`src/rtl/ex_muldiv_if.sv`:
```
// Execute-stage M-extension request/result bundle between the pipeline and ex_muldiv_unit.
// The master side issues ops and consumes results; the slave side is the engine.
interface ex_muldiv_if #(
  parameter int W = 32,
  parameter int R = 5
);
  logic         in_valid;
  logic [2:0]   in_funct3;
  logic [W-1:0] in_lhs;
  logic [W-1:0] in_rhs;
  logic [R-1:0] in_rd;
  logic         in_flush;
  logic         out_busy;
  logic         out_valid;
  logic [W-1:0] out_result;
  logic [R-1:0] out_rd;

  modport master (
    output in_valid, in_funct3, in_lhs, in_rhs, in_rd, in_flush,
    input  out_busy, out_valid, out_result, out_rd
  );

  modport slave (
    input  in_valid, in_funct3, in_lhs, in_rhs, in_rd, in_flush,
    output out_busy, out_valid, out_result, out_rd
  );
endinterface

```
`src/rtl/ex_muldiv_unit.sv`:
```
// Iterative RV32M multiply/divide engine: one bit per cycle on operand magnitudes, sign fix on completion.
// Optional MULDIV_EARLY_OUT_EN: zero-operand multiplies and zero-divisor divides skip the iteration.
module ex_muldiv_unit #(
  parameter int W = 32,
  parameter int R = 5
) (
  input  logic          clk1,
  input  logic          a_reset_n,
  ex_muldiv_if.slave    bus
);
  typedef enum logic [1:0] {IDLE, CALC, DONE} state_t;

  state_t         state_reg, state_next;
  logic [W-1:0]   cnt_reg;
  logic [2:0]     funct3_reg;
  logic [R-1:0]   rd_reg;
  logic [W-1:0]   a_reg;        // multiplicand, or dividend shifting out / quotient shifting in
  logic [W-1:0]   b_reg;
  logic [2*W-1:0] acc_reg;      // {partial high, multiplier shifting out}
  logic [W:0]     rem_reg;
  logic           lhs_neg_reg, rhs_neg_reg, rhs_zero_reg;
  logic [W-1:0]   res_hold_reg;
  logic [R-1:0]   rd_hold_reg;

  logic           lhs_signed_in, rhs_signed_in, lhs_neg_in, rhs_neg_in;
  logic [W-1:0]   lhs_mag_in, rhs_mag_in;
  logic           accept, early_in, emit;
  logic [W:0]     mul_sum, div_shift, div_diff;
  logic [2*W-1:0] prod_fix;
  logic [W-1:0]   quo_fix, rem_fix, result_done;

  always_comb begin
    lhs_signed_in = (bus.in_funct3 == 3'b001) || (bus.in_funct3 == 3'b010) ||
                    (bus.in_funct3 == 3'b100) || (bus.in_funct3 == 3'b110);
    rhs_signed_in = (bus.in_funct3 == 3'b001) || (bus.in_funct3 == 3'b100) ||
                    (bus.in_funct3 == 3'b110);
    lhs_neg_in    = lhs_signed_in && bus.in_lhs[W-1];
    rhs_neg_in    = rhs_signed_in && bus.in_rhs[W-1];
    lhs_mag_in    = lhs_neg_in ? -bus.in_lhs : bus.in_lhs;
    rhs_mag_in    = rhs_neg_in ? -bus.in_rhs : bus.in_rhs;
  end

  assign accept = (state_reg == IDLE) && bus.in_valid && !bus.in_flush;

`ifdef MULDIV_EARLY_OUT_EN
  assign early_in = bus.in_funct3[2] ? (bus.in_rhs == '0)
                                     : ((bus.in_lhs == '0) || (bus.in_rhs == '0));
`else
  assign early_in = 1'b0;
`endif

  always_comb begin
    state_next = state_reg;
    case (state_reg)
      IDLE:    if (accept) state_next = early_in ? DONE : CALC;
      CALC:    if (bus.in_flush) state_next = IDLE;
               else if (cnt_reg == '0) state_next = DONE;
      DONE:    state_next = IDLE;
      default: state_next = IDLE;
    endcase
  end

  // One iteration step of each algorithm
  always_comb begin
    mul_sum   = {1'b0, acc_reg[2*W-1:W]} + (acc_reg[0] ? {1'b0, a_reg} : '0);
    div_shift = {rem_reg[W-1:0], a_reg[W-1]};
    div_diff  = div_shift - {1'b0, b_reg};
  end

  // Divide-by-zero keeps the quotient all ones; remainder naturally equals raw lhs
  always_comb begin
    prod_fix = (lhs_neg_reg ^ rhs_neg_reg) ? -acc_reg : acc_reg;
    quo_fix  = ((lhs_neg_reg ^ rhs_neg_reg) && !rhs_zero_reg) ? -a_reg : a_reg;
    rem_fix  = lhs_neg_reg ? -rem_reg[W-1:0] : rem_reg[W-1:0];
    case (funct3_reg)
      3'b000:                 result_done = prod_fix[W-1:0];
      3'b001, 3'b010, 3'b011: result_done = prod_fix[2*W-1:W];
      3'b100, 3'b101:         result_done = quo_fix;
      default:                result_done = rem_fix;
    endcase
  end

  always_ff @(posedge clk1 or negedge a_reset_n) begin
    if (!a_reset_n) begin
      state_reg    <= IDLE;
      cnt_reg      <= '0;
      funct3_reg   <= '0;
      rd_reg       <= '0;
      a_reg        <= '0;
      b_reg        <= '0;
      acc_reg      <= '0;
      rem_reg      <= '0;
      lhs_neg_reg  <= 1'b0;
      rhs_neg_reg  <= 1'b0;
      rhs_zero_reg <= 1'b0;
      res_hold_reg <= '0;
      rd_hold_reg  <= '0;
    end else begin
      state_reg <= state_next;
      case (state_reg)
        IDLE: if (accept) begin
          funct3_reg   <= bus.in_funct3;
          rd_reg       <= bus.in_rd;
          a_reg        <= lhs_mag_in;
          b_reg        <= rhs_mag_in;
          lhs_neg_reg  <= lhs_neg_in;
          rhs_neg_reg  <= rhs_neg_in;
          rhs_zero_reg <= (bus.in_rhs == '0);
          cnt_reg      <= W'(W - 1);
          acc_reg      <= {{W{1'b0}}, rhs_mag_in};
          rem_reg      <= '0;
          if (early_in) begin
            acc_reg <= '0;
            a_reg   <= '1;
            rem_reg <= {1'b0, lhs_mag_in};
          end
        end
        CALC: if (!bus.in_flush) begin
          cnt_reg <= cnt_reg - 1'b1;
          if (funct3_reg[2]) begin
            rem_reg <= div_diff[W] ? div_shift : div_diff;
            a_reg   <= {a_reg[W-2:0], ~div_diff[W]};
          end else begin
            acc_reg <= {mul_sum, acc_reg[W-1:1]};
          end
        end
        DONE: if (!bus.in_flush) begin
          res_hold_reg <= result_done;
          rd_hold_reg  <= rd_reg;
        end
        default: ;
      endcase
    end
  end

  // Result is shown live during DONE and held afterwards; a flush in DONE leaves the held value
  assign emit           = (state_reg == DONE) && !bus.in_flush;
  assign bus.out_valid  = emit;
  assign bus.out_result = emit ? result_done : res_hold_reg;
  assign bus.out_rd     = emit ? rd_reg : rd_hold_reg;
  assign bus.out_busy   = (state_reg == CALC) || accept;
endmodule

```
`src/flat_wrapper.sv`:
```
// flat-port wrapper written by rule: the top's interface ports become plain ports
module ex_muldiv_unit_flat 
#(
  parameter int W = 32,
  parameter int R = 5
)
  (clk1, a_reset_n, bus_in_valid, bus_in_funct3, bus_in_lhs, bus_in_rhs, bus_in_rd, bus_in_flush, bus_out_busy, bus_out_valid, bus_out_result, bus_out_rd);
  ex_muldiv_if #(.W(W), .R(R)) bus_i ();
  input  logic clk1;
  input  logic a_reset_n;
  input wire logic [$bits(bus_i.in_valid)-1:0] bus_in_valid;
  input wire logic [$bits(bus_i.in_funct3)-1:0] bus_in_funct3;
  input wire logic [$bits(bus_i.in_lhs)-1:0] bus_in_lhs;
  input wire logic [$bits(bus_i.in_rhs)-1:0] bus_in_rhs;
  input wire logic [$bits(bus_i.in_rd)-1:0] bus_in_rd;
  input wire logic [$bits(bus_i.in_flush)-1:0] bus_in_flush;
  output wire logic [$bits(bus_i.out_busy)-1:0] bus_out_busy;
  output wire logic [$bits(bus_i.out_valid)-1:0] bus_out_valid;
  output wire logic [$bits(bus_i.out_result)-1:0] bus_out_result;
  output wire logic [$bits(bus_i.out_rd)-1:0] bus_out_rd;
  assign bus_i.in_valid = bus_in_valid;
  assign bus_i.in_funct3 = bus_in_funct3;
  assign bus_i.in_lhs = bus_in_lhs;
  assign bus_i.in_rhs = bus_in_rhs;
  assign bus_i.in_rd = bus_in_rd;
  assign bus_i.in_flush = bus_in_flush;
  assign bus_out_busy = bus_i.out_busy;
  assign bus_out_valid = bus_i.out_valid;
  assign bus_out_result = bus_i.out_result;
  assign bus_out_rd = bus_i.out_rd;
  ex_muldiv_unit #(.W(W), .R(R)) u_core (.clk1(clk1), .a_reset_n(a_reset_n), .bus(bus_i));
endmodule
```
`config.mk`:
```
export PLATFORM = ihp-sg13g2
export DESIGN_NAME = ex_muldiv_unit_flat
export DESIGN_NICKNAME = d
export VERILOG_FILES = /design/src/rtl/ex_muldiv_if.sv /design/src/rtl/ex_muldiv_unit.sv /design/src/flat_wrapper.sv
export SDC_FILE = /design/constraint.sdc
export NUM_CORES = 1
export LEC_CHECK = 0
export ABC_AREA = 1
export BUFFER_PORTS_ARGS = -buffer_cell sg13g2_buf_4
export CORE_ASPECT_RATIO = 0.5
export CORE_MARGIN = 22
export CORE_UTILIZATION = 35
export CTS_CLUSTER_SIZE = 4
export DETAILED_ROUTE_END_ITERATION = 7
export SETUP_SLACK_MARGIN = 0.02
export SYNTH_ARGS = -nofsm -noshare
export SYNTH_HDL_FRONTEND = slang
export SYNTH_SLANG_ARGS = --single-unit
```
`constraint.sdc`:
```
create_clock -name clk1 -period 6.25 [get_ports clk1]
set_input_delay 0 -clock clk1 [delete_from_list [all_inputs] [get_ports clk1]]
set_output_delay 0 -clock clk1 [all_outputs]
set_load 0.1 [all_outputs]
```
* Yosys cells after proc, flatten, opt, wreduce, memory -nomap -nowiden
Cells that the tools add are included.
** Storage, ports and cells
- Bits in registers :: 242
- Bits in latches :: 0
- RAM bits :: 0
- Bits in read-only memories :: 0
- Input port bits :: 76
- Output and inout port bits :: 39
- Word-level logic and storage cells :: 96
- Memories :: 0
** Operators by class
- $add $sub $neg :: 8
- Multiply operators :: 0
- Divide/modulo/power cells :: 0
- Magnitude comparators :: 0
- Eq/ne operators :: 16
- Shifts and indexed selects :: 0
- Multiplexer cells :: 29
- Bitwise gates (word level) :: 3
- Reduce and logical (&&, ||, !) cells :: 27
** Operators with widths (count)
- $mux 32 :: 15
- $mux 64 :: 4
- $pmux 32 s2 :: 3
- $neg 32->32 :: 4
- $pmux 64 s2 :: 1
- $pmux 32 s3 :: 1
- $logic_not 32->1 :: 2
- $neg 64->64 :: 1
- $add 32x33->33 :: 1
- $sub 33x32->33 :: 1
- $sub 32x1->32 const B :: 1
- $eq 3x3->1 const B :: 4
- $eq 3x2->1 const B :: 3
- $reduce_and 4->1 :: 2
- $eq 3x1->1 const B :: 2
- $logic_and 1x1->1 :: 6
- $logic_or 1x1->1 :: 6
- $mux 2 :: 3
- $reduce_and 2->1 :: 3
- $mux 5 :: 1
- $ne 2x1->1 const B :: 2
- $ne 2x2->1 const B :: 2
- $pmux 2 s2 :: 1
- $logic_not 3->1 :: 1
- 11 further kinds :: 13

* Depth between registers and ports, before layout
Gate-level depths: netlist of run 1.
- Depth in word-level cells :: 8
- Depth in mapped cells :: 49
- Gate-level depth less buffers :: 49

* Least setup slack after synthesis of run 1
No wires, ideal clock.
- Path type :: register to register
- Start point :: register u_core.acc_reg[1]
- End point :: register u_core.res_hold_reg[25]
- Setup time :: 333 ps
- Data arrival time :: 3871 ps
- Required time :: 5917 ps
- Slack :: 2045 ps
- Stages on the path, launching flop included :: 46
- Buffers on the path :: 2
- Clock period less this slack :: 4205 ps
- Path through :: dfrbpq_1 -> buf_8 -> nor2_2 -> nand3_1 -> nor2_2 -> nand2_2 -> nor2_2 -> nand3_1 -> buf_4 -> nor2_2 -> nand4_1 -> nor2_2 -> inv_2 -> nor2_2 -> nand2_2 -> nor2_2 -> nand2_2 -> nor2_2 -> (+10 left out) -> inv_2 -> nor2_2 -> nand2_2 -> nor2b_2 -> nand2_2 -> nor2_2 -> nand2_2 -> nor3_2 -> nand2_2 -> inv_4 -> nand3_1 -> nor2_2 -> nand2_2 -> nand2_2 -> inv_2 -> o21ai_1 -> nand3_1 -> a22oi_1
** Between the ends
- Word-level cells in the longest chain between the ends :: 3
** Ends and longest elaborated chain
- start, declared :: RTL line ex_muldiv_unit.sv:19 : logic [2*W-1:0] acc_reg;
- start signal, assigned :: RTL line ex_muldiv_unit.sv:110 : acc_reg <= {{W{1'b0}}, rhs_mag_in};
- start signal, assigned :: RTL line ex_muldiv_unit.sv:124 : acc_reg <= {mul_sum, acc_reg[W-1:1]};
- $neg 64->64 :: RTL line ex_muldiv_unit.sv:72 : prod_fix = (lhs_neg_reg ^ rhs_neg_reg) ? -acc_reg : acc_reg;
- $mux 64 :: RTL line ex_muldiv_unit.sv:72
- $pmux 32 s3 :: RTL line ex_muldiv_unit.sv:75 : case (funct3_reg)
- end signal, assigned :: RTL line ex_muldiv_unit.sv:128 : res_hold_reg <= result_done;
- end, declared :: RTL line ex_muldiv_unit.sv:22 : logic [W-1:0] res_hold_reg;
No other way between the ends.
A chain may end at the register's enable or synchronous reset.

* Worst setup path in the final report of run 1
- Start point :: register u_core.acc_reg[0]
- End point :: output port bus_out_result[29]
** Between the ends
- Word-level cells in the longest chain between the ends :: 4
** Ends and longest elaborated chain
- $neg 64->64 :: RTL line ex_muldiv_unit.sv:72
- $mux 64 :: RTL line ex_muldiv_unit.sv:72
- $pmux 32 s3 :: RTL line ex_muldiv_unit.sv:75
- $mux 32 :: RTL line ex_muldiv_unit.sv:139 : assign bus.out_result = emit ? result_done : res_hold_reg;
- end, declared :: RTL line flat_wrapper.sv:19 : output wire logic [$bits(bus_i.out_result)-1:0] bus_out_result;
No other way between the ends.

==> results of run 1 <==
cell families (layout without fill, tap and decap cells):
| logic type | count (synthesis) | in the layout | synth area share, % |
|---|---|---|---|
| DFF | 242 | 242 | 37.1 |
| muxes | 23 | 23 | 1.31 |
| buffers and inverters | 492 | 764 | 9.69 |
| AOI/OAI and AO/OA | 680 | 680 | 20.0 |
| and+or+nand+nor | 1042 | 1042 | 27.4 |
| xor gates and xnor gates | 99 | 99 | 4.50 |
power by group:
| group | internal [uW] | total [uW] | switching, uW |
|---|---|---|---|
| logic | 493 | 1430 | 941 |
| clock network | 1870 | 2560 | 685 |
| registers | 2410 | 2540 | 135 |
critical path, delay by kind of cell, from the launching register on:
kind	cells	cell delay (ps)
AO/OA/AOI/OAI	1	120
buffers and inverters	8	510
flip-flops	1	230
AND/OR/NAND/NOR	35	3430
through the flow:
step / total power, uW / std cells / util [%] / hold WS (ps) / area [sq um]
after detailed placement: 3920 / 2705 / 37.2 / 182 / 33600
after global placement: 3900 / 2705 / 37.2 / 181 / 33600
after global routing: 6790 / 2850 / 42.4 / 16.0 / 38300
after CTS: 6520 / 2849 / 42.4 / 0.911 / 38300
final: 6540 / 2850 / 42.4 / 54.7 / 38300
after floorplan: 3510 / 2578 / - / 97.0 / 32000
cells in the final DEF (no fill, tap or decap), drive strengths merged, types with 6 or more instances in the layout:
| cell | instances |
|---|---|
| mux2 | 23 |
| buf | 386 |
| a21o | 21 |
| dfrbpq | 242 |
| nor2 | 222 |
| nand2 | 383 |
| nor2b | 42 |
| nand4 | 7 |
| dlygate4sd3 | 63 |
| a21oi | 260 |
| inv | 315 |
| xnor2 | 83 |
| nor4 | 7 |
| nand3 | 182 |
| xor2 | 16 |
| and2 | 6 |
| nand3b | 56 |
| nor3 | 79 |
| a22oi | 53 |
| o21ai | 335 |
| a221oi | 11 |
| nand2b | 48 |
metal layers:
metal / GRT usage (%) / vias up / wire length, microns
Metal3: 13.9 / 586 / 36300
Metal2: 20.2 / 8383 / 39500
Metal4: 0.147 / 7 / 3720
Metal5: 0 / - / 57
Metal1: - / 9247 / -
layout make-up:
class / count / area (sq um) / area share [%]
clock buffer: 81 / 3670 / 9.58
clock inverter: 1 / 7.26 / 0.0189
inverter: 314 / 1730 / 4.50
multi-input combinational: 1844 / 17000 / 44.4
sequential: 242 / 11900 / 30.9
timing repair buffer: 368 / 4070 / 10.6
worst paths after layout:
check	start	endpoint	slack (ps)
worst max-delay path	u_core.acc_reg[0]	bus_out_result[29]	1670
worst min-delay path	bus_in_lhs[28]	u_core.a_reg[28]	50
worst max register to register	u_core.acc_reg[0]	u_core.res_hold_reg[29]	2040
worst min register to register	u_core.cnt_reg[31]	u_core.cnt_reg[31]	280
max in group asynchronous	a_reset_n	u_core.rem_reg[19]	4070
min in group asynchronous	a_reset_n	u_core.a_reg[14]	260
==> impl_metrics.py, run 1 <==
metrics = {
    "outcome": {
        "status": "finished, violations left",
        "violations": "max-fanout violations",
    },
    "floorplan": {
        "ios": 115,
        "tap_cells": 0,
        "die_area_sq_um": 121000,
        "core_sq_um": 90400,
        "dieWidth_microns": 471,
        "start_util_pct": 35.3,
        "rows": 56,
        "die_h_microns": 258,
    },
    "routing": {
        "wl_mm": 79.6,
        "drc": 0,
        "dr_total_vias": 18200,
        "avgViaCountPerCell": 6.39,
        "ant_nets": 0,
        "first_pass_iters": 5,
        "drt_iter0_drc": 1237,
        "detail_route.wl_per_cell_microns": 27.9,
    },
    "clocking": {
        "postCtsSetupRepairBufs": 0,
        "clock_path_buffers": 3,
        "clk_latency_ps": 320,
        "cts_max_level": 4,
        "clk_root_buffer_cell": "buf_16",
        "cts-buffers-inserted": 78,
        "path_clk_slew_ps": 20,
        "hold_buffers": 62,
        "cts.sinks": 242,
        "cts_resized": 0,
        "cts_tree": "done",
    },
    "logic_synthesis": {
        "synthTopCellsByArea": "dfrbpq_1 (37%), o21ai_1 (9.5%), nand2_1 (8.4%), a21oi_1 (7.4%), inv_1 (5.2%)",
        "synthMostInstantiatedCell": "nand2_1",
        "yosysSeqAreaShare_pct": 37.1,
        "ys_types": 33,
        "yosys.area.top_type": "dfrbpq_1",
        "synthFlopType": "dfrbpq_1",
        "ys_seq_elements": 242,
        "synth_commonest_cells": "nand2_1 (369), o21ai_1 (335), inv_1 (306)",
        "synth.net_count": 2654,
        "ys_warn_count": 1,
        "netlist_instances": 2578,
        "avgSynthCellArea_sq_um": 12.4,
        "synth_top_area_share_pct": 37.1,
        "syn_area_sq_um": 32000,
    },
    "timing": {
        "relSlewSlack_pct": 75.8,
        "final_hold_viol_count": 0,
        "period_share_pct": 73.3,
        "fin_skew_ps": 18.7,
        "drv_fanout": 1,
        "setup_ws_ps": 1670,
        "fin_crit_ps": 4580,
        "rsz0062_at_grt": "no",
        "max_freq_mhz": 218,
        "worstMarginPinSlew_ps": 606,
        "drv_slew": 0,
        "tns_ps": 0,
        "setup_viol": 0,
    },
    "place": {
        "place_ws_ps": 2100,
        "dp.final_hpwl_mm": 62.6,
        "globalplace.congestion": 0.477,
        "portBuffers": 114,
    },
    "setup_path": {
        "critPathArrivalTime_ps": 4580,
        "path_max_fanout": 6,
        "crit_slowest_cell": "dfrbpq_1",
        "critPathKind": "reg -> out",
        "worst_setup_path_start_kind": "flip-flop",
        "max_stage_delay_ps": 230,
        "crit_path_frequent_cell": "nor2_2",
        "rr_worst_depth": 43,
        "critPathCaptureType": "output port",
        "crit_required_ps": 6250,
    },
    "global_route": {
        "antenna_found_initial": 0,
        "overflow": 0,
        "grt_pass1_vias": 17700,
        "grt_pass1_wl_mm": 121,
        "track_usage_pct": 8.39,
        "grt_max_degree": 17,
    },
    "job": {
        "drv_cap": 0,
    },
    "finish": {
        "drive_gt1_share_pct": 8.56,
        "diodes": 0,
        "largest_reg_flops": 64,
        "nNetsFinal": 2924,
        "area_delta_synth_final_pct": 20.0,
        "fillers": 5550,
    },
    "power": {
        "power_density_nw_per_um2": 171,
        "irDropWorstVdd_uv": 5380,
        "leakagePower_uw": 3.51,
    },
    "min_path": {
        "hold_depth": 5,
        "worstHoldPathType": "in -> reg",
    },
}
Power figures use the tool's default switching activity.
==> inputs of run 2 (changes only) <==
--- a/config.mk
+++ b/config.mk
@@ -5,7 +5,7 @@
 export SDC_FILE = /design/constraint.sdc
 export NUM_CORES = 1
 export LEC_CHECK = 0
-export ABC_AREA = 1
+export ABC_AREA = 0
 export BUFFER_PORTS_ARGS = -buffer_cell sg13g2_buf_4
 export CORE_ASPECT_RATIO = 0.5
 export CORE_MARGIN = 22
==> constraint.sdc (replaced) <==
create_clock -name clk1 -period 4.11 [get_ports clk1]
set_input_delay 0 -clock clk1 [delete_from_list [all_inputs] [get_ports clk1]]
set_output_delay 0 -clock clk1 [all_outputs]
set_load 0.1 [all_outputs]
==> run 2 against run 1 <==
The flow still finishes with violations (max-fanout violations). Highest routed layer unchanged. Clock power rose by 52%. Count of clock-buffer cells in the layout stayed put. Core utilization down 1.6 points. Worst setup slack got worse by 800 ps. Clock skew grew 2.0 ps. Synthesized cell count increased by 6.6%. Final cell count up 1.9%.
==> impl_metrics.py, run 2 <==
metrics = {
    "floorplan": {
        "core_sq_um": 100000,
        "die_h_microns": 269,
        "ios": 115,
        "die_area_sq_um": 133000,
        "tap_cells": 0,
        "start_util_pct": 35.4,
        "dieWidth_microns": 494,
        "rows": 59,
    },
    "power": {
        "internal_power_uw": 7490,
        "seqPwrFrac_pct": 38.7,
        "combPwrFrac_pct": 24.0,
        "power_density_nw_per_um2": 256,
        "leakagePower_uw": 3.97,
        "swShare_pct": 28.3,
        "p_clk_share_pct": 37.3,
        "irDropWorstVdd_uv": 14700,
        "net-switching-power_uw": 2960,
    },
    "clocking": {
        "cts-buffers-inserted": 78,
        "cts.sinks": 242,
        "cts_max_level": 4,
        "path_clk_slew_ps": 20,
        "postCtsSetupRepairBufs": 0,
        "clk_latency_ps": 320,
        "cts_tree": "done",
        "clock_path_buffers": 3,
        "clk_root_buffer_cell": "buf_16",
    },
    "timing": {
        "fin_skew_ps": 20.7,
        "period_share_pct": 78.9,
        "drv_fanout": 1,
        "fin_crit_ps": 3240,
        "worstMarginPinSlew_ps": 918,
        "max_freq_mhz": 309,
        "setup_ws_ps": 869,
        "drv_slew": 0,
        "rsz0062_at_grt": "no",
        "relSlewSlack_pct": 63.4,
        "setup_viol": 0,
        "final_hold_viol_count": 0,
        "tns_ps": 0,
    },
    "routing": {
        "wl_mm": 83.6,
        "drt_iter0_drc": 1068,
        "avgViaCountPerCell": 6.54,
        "first_pass_iters": 5,
        "drc": 0,
        "dr_total_vias": 19000,
        "detail_route.wl_per_cell_microns": 28.8,
        "ant_nets": 0,
    },
    "global_route": {
        "overflow": 0,
        "track_usage_pct": 7.99,
        "grt_max_degree": 17,
        "grt_pass1_wl_mm": 128,
        "grt_pass1_vias": 18600,
        "antenna_found_initial": 0,
    },
    "logic_synthesis": {
        "synthFlopType": "dfrbpq_1",
        "synth_compound_area_share_pct": 19.9,
        "synthMostInstantiatedCell": "o21ai_1",
        "ys_warn_count": 1,
        "synthTopCellsByArea": "dfrbpq_1 (33%), o21ai_1 (9.8%), xnor2_1 (8.0%), nand2_1 (6.9%), buf_1 (5.9%)",
        "netlist_instances": 2747,
        "yosysSeqAreaShare_pct": 33.4,
        "syn_area_sq_um": 35500,
        "ys_types": 35,
        "ys_seq_elements": 242,
        "synth_commonest_cells": "o21ai_1 (383), nand2_1 (338), buf_1 (287)",
        "synth_xor_area_share_pct": 11.4,
        "yosys.area_share.simple_pct": 23.9,
        "synth_top_area_share_pct": 33.4,
        "avgSynthCellArea_sq_um": 12.9,
        "yosys.area.top_type": "dfrbpq_1",
        "synth_comb_area_leader": "simple AND/OR/NAND/NOR gates",
        "muxShareOfSynthArea_pct": 1.53,
        "synth.net_count": 2823,
    },
    "setup_path": {
        "cp_cell_sequence": "buf_1 -> buf_1 -> buf_1 -> buf_1 -> buf_1 -> buf_1 -> buf_1 -> nand2_1 -> xor2_1 -> nor3_1 -> nand4_1 -> and2_1 -> a22oi_1 -> nand2b_1 -> a221oi_1 -> nor4_1 -> xor2_1 -> o21ai_1",
        "critPathCaptureType": "flip-flop",
        "cp_top_family": "buffers and inverters",
        "path_max_fanout": 8,
        "crit_slowest_cell": "a22oi_1",
        "max_stage_delay_ps": 250,
        "rrSetupSlack_ps": 870,
        "crit_required_ps": 4280,
        "regToRegStartpoint": "u_core.acc_reg[0]",
        "crit_path_frequent_cell": "buf_1",
        "rr_worst_depth": 18,
        "critPathKind": "reg -> reg",
        "critPathBufInv": 7,
        "critPathArrivalTime_ps": 3420,
        "worstReg2RegEnd": "u_core.acc_reg[61]",
        "worst_setup_path_start_kind": "flip-flop",
    },
    "min_path": {
        "worstHoldEndpoint": "u_core.a_reg[12]",
        "hold_depth": 4,
        "worstHoldPathType": "in -> reg",
        "holdCritStartpoint": "bus_in_lhs[12]",
    },
    "outcome": {
        "violations": "max-fanout violations",
        "status": "finished, violations left",
    },
    "finish": {
        "diodes": 0,
        "fillers": 6197,
        "layout_common_cells": "o21ai_1 (383), nand2_1 (338), buf_1 (244)",
        "drive_gt1_share_pct": 7.61,
        "nNetsFinal": 2978,
        "area_delta_synth_final_pct": 15.4,
        "fin_area_sq_um": 40900,
        "largest_reg_flops": 64,
        "utilization_pct": 40.8,
        "layout_commonest_cell": "o21ai_1",
    },
    "job": {
        "drv_cap": 0,
    },
    "place": {
        "portBuffers": 114,
        "globalplace.congestion": 0.499,
        "dp.final_hpwl_mm": 65.8,
        "place_area_sq_um": 36100,
        "place_ws_ps": 953,
    },
}
[run 2: cell types whose count changed after synthesis, moves of 67 or more]
cell | before | now
a21oi_1 | 260 | 185
xnor2_1 | 83 | 195
inv_1 | 306 | 136
xor2_1 | 16 | 83
buf_1 | 159 | 287
nand3_1 | 182 | 55
[run 2: how the worst max path moves through the flow]
stage / from / to / slack (ps) / depth (start not counted)
2_1_floorplan: u_core.rem_reg[3] / u_core.res_hold_reg[31] / 1060 / 17
3_3_place_gp: u_core.acc_reg[0] / u_core.acc_reg[61] / 1010 / 18
3_5_place_dp: u_core.acc_reg[0] / u_core.acc_reg[61] / 950 / 18
4_1_cts: u_core.rem_reg[3] / bus_out_result[31] / 890 / 14
5_1_grt: u_core.rem_reg[3] / bus_out_result[31] / 590 / 14
6_report: u_core.acc_reg[0] / u_core.acc_reg[61] / 870 / 18
[run 2: cell type report]
type	count	area (sq um)	area share, %
Multi-Input combinational cell	2018	20100	49.2
Sequential cell	242	11900	29.0
Timing Repair Buffer	426	4540	11.1
Clock buffer	81	3670	8.98
Inverter	136	740	1.81
Clock inverter	1	7.26	0.0177
[run 2: metrics by stage]
step	instances	hold WS, ps	power (uW)
6_report	2904	37.3	10500
5_1_grt	2904	23.9	10900
4_1_cts	2904	2.10	10400
3_5_place_dp	2754	172	6470
3_3_place_gp	2754	179	6420
2_1_floorplan	2747	95.6	5830
[run 2: routing by layer]
layer   share of wire, %  routed length [microns]  vias up  global-route usage [%]
Metal5             0.034                       28        -                       0
Metal4               4.3                     3610        6                   0.176
Metal3                45                    37300      541                    13.0
Metal2                51                    42700     8828                    19.4
Metal1                 -                        -     9610                       -
[run 2: logic make-up (layout without fill, tap and decap cells)]
family | after synthesis | count (layout)
buffers and inverters | 487 | 644
DFF | 242 | 242
AOI/OAI and AO/OA | 720 | 720
xor gates and xnor gates | 278 | 278
muxes | 30 | 30
and+or+nand+nor | 990 | 990
[run 2: worst min-delay path, delay by kind of cell]
kind	cells	cell delay [ps]
XOR/XNOR	1	80
multiplexers	1	110
buffers and inverters	1	60
AO/OA/AOI/OAI	1	60
[run 2: power by group through the flow]
| stage | sequential [uW] | combinational, uW | clock [uW] |
|---|---|---|---|
| after floorplan | 3760 | 2070 | 0 |
| after global placement | 4050 | 2370 | 0 |
| after detailed placement | 4060 | 2410 | 0 |
| after CTS | 4040 | 2470 | 3910 |
| after global routing | 4100 | 2750 | 4030 |
| final | 4050 | 2510 | 3900 |
[run 2: timing repair]
action	in CTS	in global routing
hold endpoints to repair	80	0
resized for setup	0	0
hold buffers	68	0
==> inputs of run 3 (changes only) <==
--- a/config.mk
+++ b/config.mk
@@ -5,7 +5,7 @@
 export SDC_FILE = /design/constraint.sdc
 export NUM_CORES = 1
 export LEC_CHECK = 0
-export ABC_AREA = 0
+export ABC_AREA = 1
 export BUFFER_PORTS_ARGS = -buffer_cell sg13g2_buf_4
 export CORE_ASPECT_RATIO = 0.5
 export CORE_MARGIN = 22
==> constraint.sdc (replaced) <==
create_clock -name clk1 -period 2.8 [get_ports clk1]
set_input_delay 0 -clock clk1 [delete_from_list [all_inputs] [get_ports clk1]]
set_output_delay 0 -clock clk1 [all_outputs]
set_load 0.1 [all_outputs]
==> run 3 against run 2 <==
The flow finishes with violations (max-fanout violations, negative setup slack). Global-route usage rose by 1.4 points. Clock skew shrank 8.1 ps. Count of clock-buffer cells in the layout unchanged. First-iteration DRC count increased by 23%. Register-to-register slack got worse by 1900 ps. Critical path depth increased by 26. Non-clock buffer count increased by 648. Critical path type is now reg -> out. Largest power group is now clock.
==> impl_metrics.py, run 3 (synthesis results as in run 1) <==
metrics = {
    "clocking": {
        "cts_max_level": 4,
        "clock_path_buffers": 3,
        "clk_root_buffer_cell": "buf_16",
        "cts.sinks": 242,
        "path_clk_slew_ps": 20,
        "cts-buffers-inserted": 78,
        "cts_tree": "done",
        "clk_latency_ps": 310,
    },
    "power": {
        "power_density_nw_per_um2": 340,
        "irDropWorstVdd_uv": 11400,
        "leakagePower_uw": 3.16,
        "p_total_uw": 15400,
    },
    "timing": {
        "fin_skew_ps": 12.6,
        "setup_ws_ps": -1270,
        "drv_fanout": 1,
        "final_hold_viol_count": 0,
        "drv_slew": 0,
        "rsz0062_at_grt": "yes",
        "setup_viol": 116,
        "period_share_pct": 145,
        "relSlewSlack_pct": 81.4,
        "max_freq_mhz": 246,
        "fin_crit_ps": 4070,
        "worstMarginPinSlew_ps": 466,
    },
    "place": {
        "place_area_sq_um": 37000,
        "placed_cells": 3115,
        "dp.final_hpwl_mm": 66.3,
        "globalplace.congestion": 0.476,
        "portBuffers": 114,
    },
    "routing": {
        "avgViaCountPerCell": 5.91,
        "drt_iter0_drc": 1317,
        "wl_metal4_mm": 5.33,
        "wl_mm": 90.0,
        "ant_nets": 0,
        "first_pass_iters": 5,
        "route.metal3.wl_mm": 39.5,
        "wl_metal2_mm": 44.7,
        "dr_total_vias": 21000,
        "drc": 0,
        "detail_route.wl_per_cell_microns": 25.3,
    },
    "floorplan": {
        "tap_cells": 0,
        "core_sq_um": 90400,
        "rows": 56,
        "dieWidth_microns": 471,
        "die_h_microns": 258,
        "start_util_pct": 35.3,
        "die_area_sq_um": 121000,
        "ios": 115,
    },
    "setup_path": {
        "max_stage_delay_ps": 180,
        "critPathArrivalTime_ps": 4070,
        "critPathKind": "reg -> out",
        "crit_slowest_cell": "dfrbpq_2",
        "path_max_fanout": 3,
        "critPathBufInv": 8,
        "crit_required_ps": 2800,
        "cp_top_family": "simple AND/OR/NAND/NOR gates",
        "critPathCaptureType": "output port",
        "crit_path_frequent_cell": "nor2_2",
        "worst_setup_path_start_kind": "flip-flop",
    },
    "global_route": {
        "grt_pass1_vias": 20000,
        "grt_max_degree": 17,
        "track_usage_pct": 9.37,
        "overflow": 0,
        "antenna_found_initial": 0,
        "grt_pass1_wl_mm": 136,
        "use_metal2_pct": 22.6,
        "metal4_usage_pct": 0.511,
        "grt_busiest_layer": "Metal2",
        "metal3_usage_pct": 15.1,
    },
    "outcome": {
        "violations": "max-fanout violations, negative setup slack",
        "status": "finished, violations left",
    },
    "job": {
        "drv_cap": 0,
    },
    "finish": {
        "layout_commonest_cell": "buf_1",
        "nNetsFinal": 3630,
        "diodes": 0,
        "largest_reg_flops": 64,
        "layoutNonFillerInstCount": 3556,
        "layout_common_cells": "buf_1 (846), o21ai_1 (335), nand2_1 (308)",
        "drive_gt1_share_pct": 15.6,
        "fin_area_sq_um": 45400,
        "area_delta_synth_final_pct": 42.1,
    },
    "min_path": {
        "worstHoldPathType": "in -> reg",
    },
}
[run 3: final timing paths]
check	startpoint	depth (start not counted)	to	slack, ps
max	u_core.acc_reg[0]	44	bus_out_result[29]	-1270
max in group asynchronous	a_reset_n	5	u_core.cnt_reg[22]	1910
min in group asynchronous	a_reset_n	2	u_core.acc_reg[9]	70
min	bus_in_lhs[15]	4	u_core.a_reg[15]	50
min reg2reg	u_core.cnt_reg[31]	1	u_core.cnt_reg[31]	290
max reg2reg	u_core.acc_reg[0]	44	u_core.res_hold_reg[29]	-1050
[run 3: area by class of cell]
class	instances	area, sq um
Clock buffer	81	3670
Clock inverter	1	7.26
Fill cell	5194	45000
Inverter	314	1890
Multi-Input combinational cell	1844	17800
Sequential cell	242	11900
Timing Repair Buffer	1074	10200
[run 3: report_power, final]
group | switching, uW | internal (uW)
combinational | 2450 | 1570
sequential | 286 | 5380
clock | 1550 | 4190
[run 3: stage by stage]
stage	utilization [%]	setup WS, ps	setup TNS (ps)	hold slack [ps]
final	50.2	-1270	-76430	46.9
after global routing	50.2	-1610	-112030	26.0
after CTS	48.9	-999	-54070	2.91
after detailed placement	40.9	-723	-51470	177
after global placement	40.9	-593	-41160	179
after floorplan	-	-1400	-57250	97.0
[run 3: routing by layer]
layer	vias up	part of all wire, %
Metal4	23	5.9
Metal3	829	44
Metal5	-	0.59
Metal1	10700	-
Metal2	9507	50
[run 3: what timing repair did]
item | CTS | global route
setup endpoints to repair | 123 | 140
hold buffers | 52 | 0
setup buffers | 320 | 120
endpoints found under the hold margin | 70 | 0
pin swaps | 52 | 138
gates resized for setup | 104 | 215
[run 3: worst reg2reg max path: cells and delay by family (launching register included)]
family	cells	stage delay [ps]
simple gates	35	2960
buf+inv	8	460
flops	1	180
compound gates	1	180
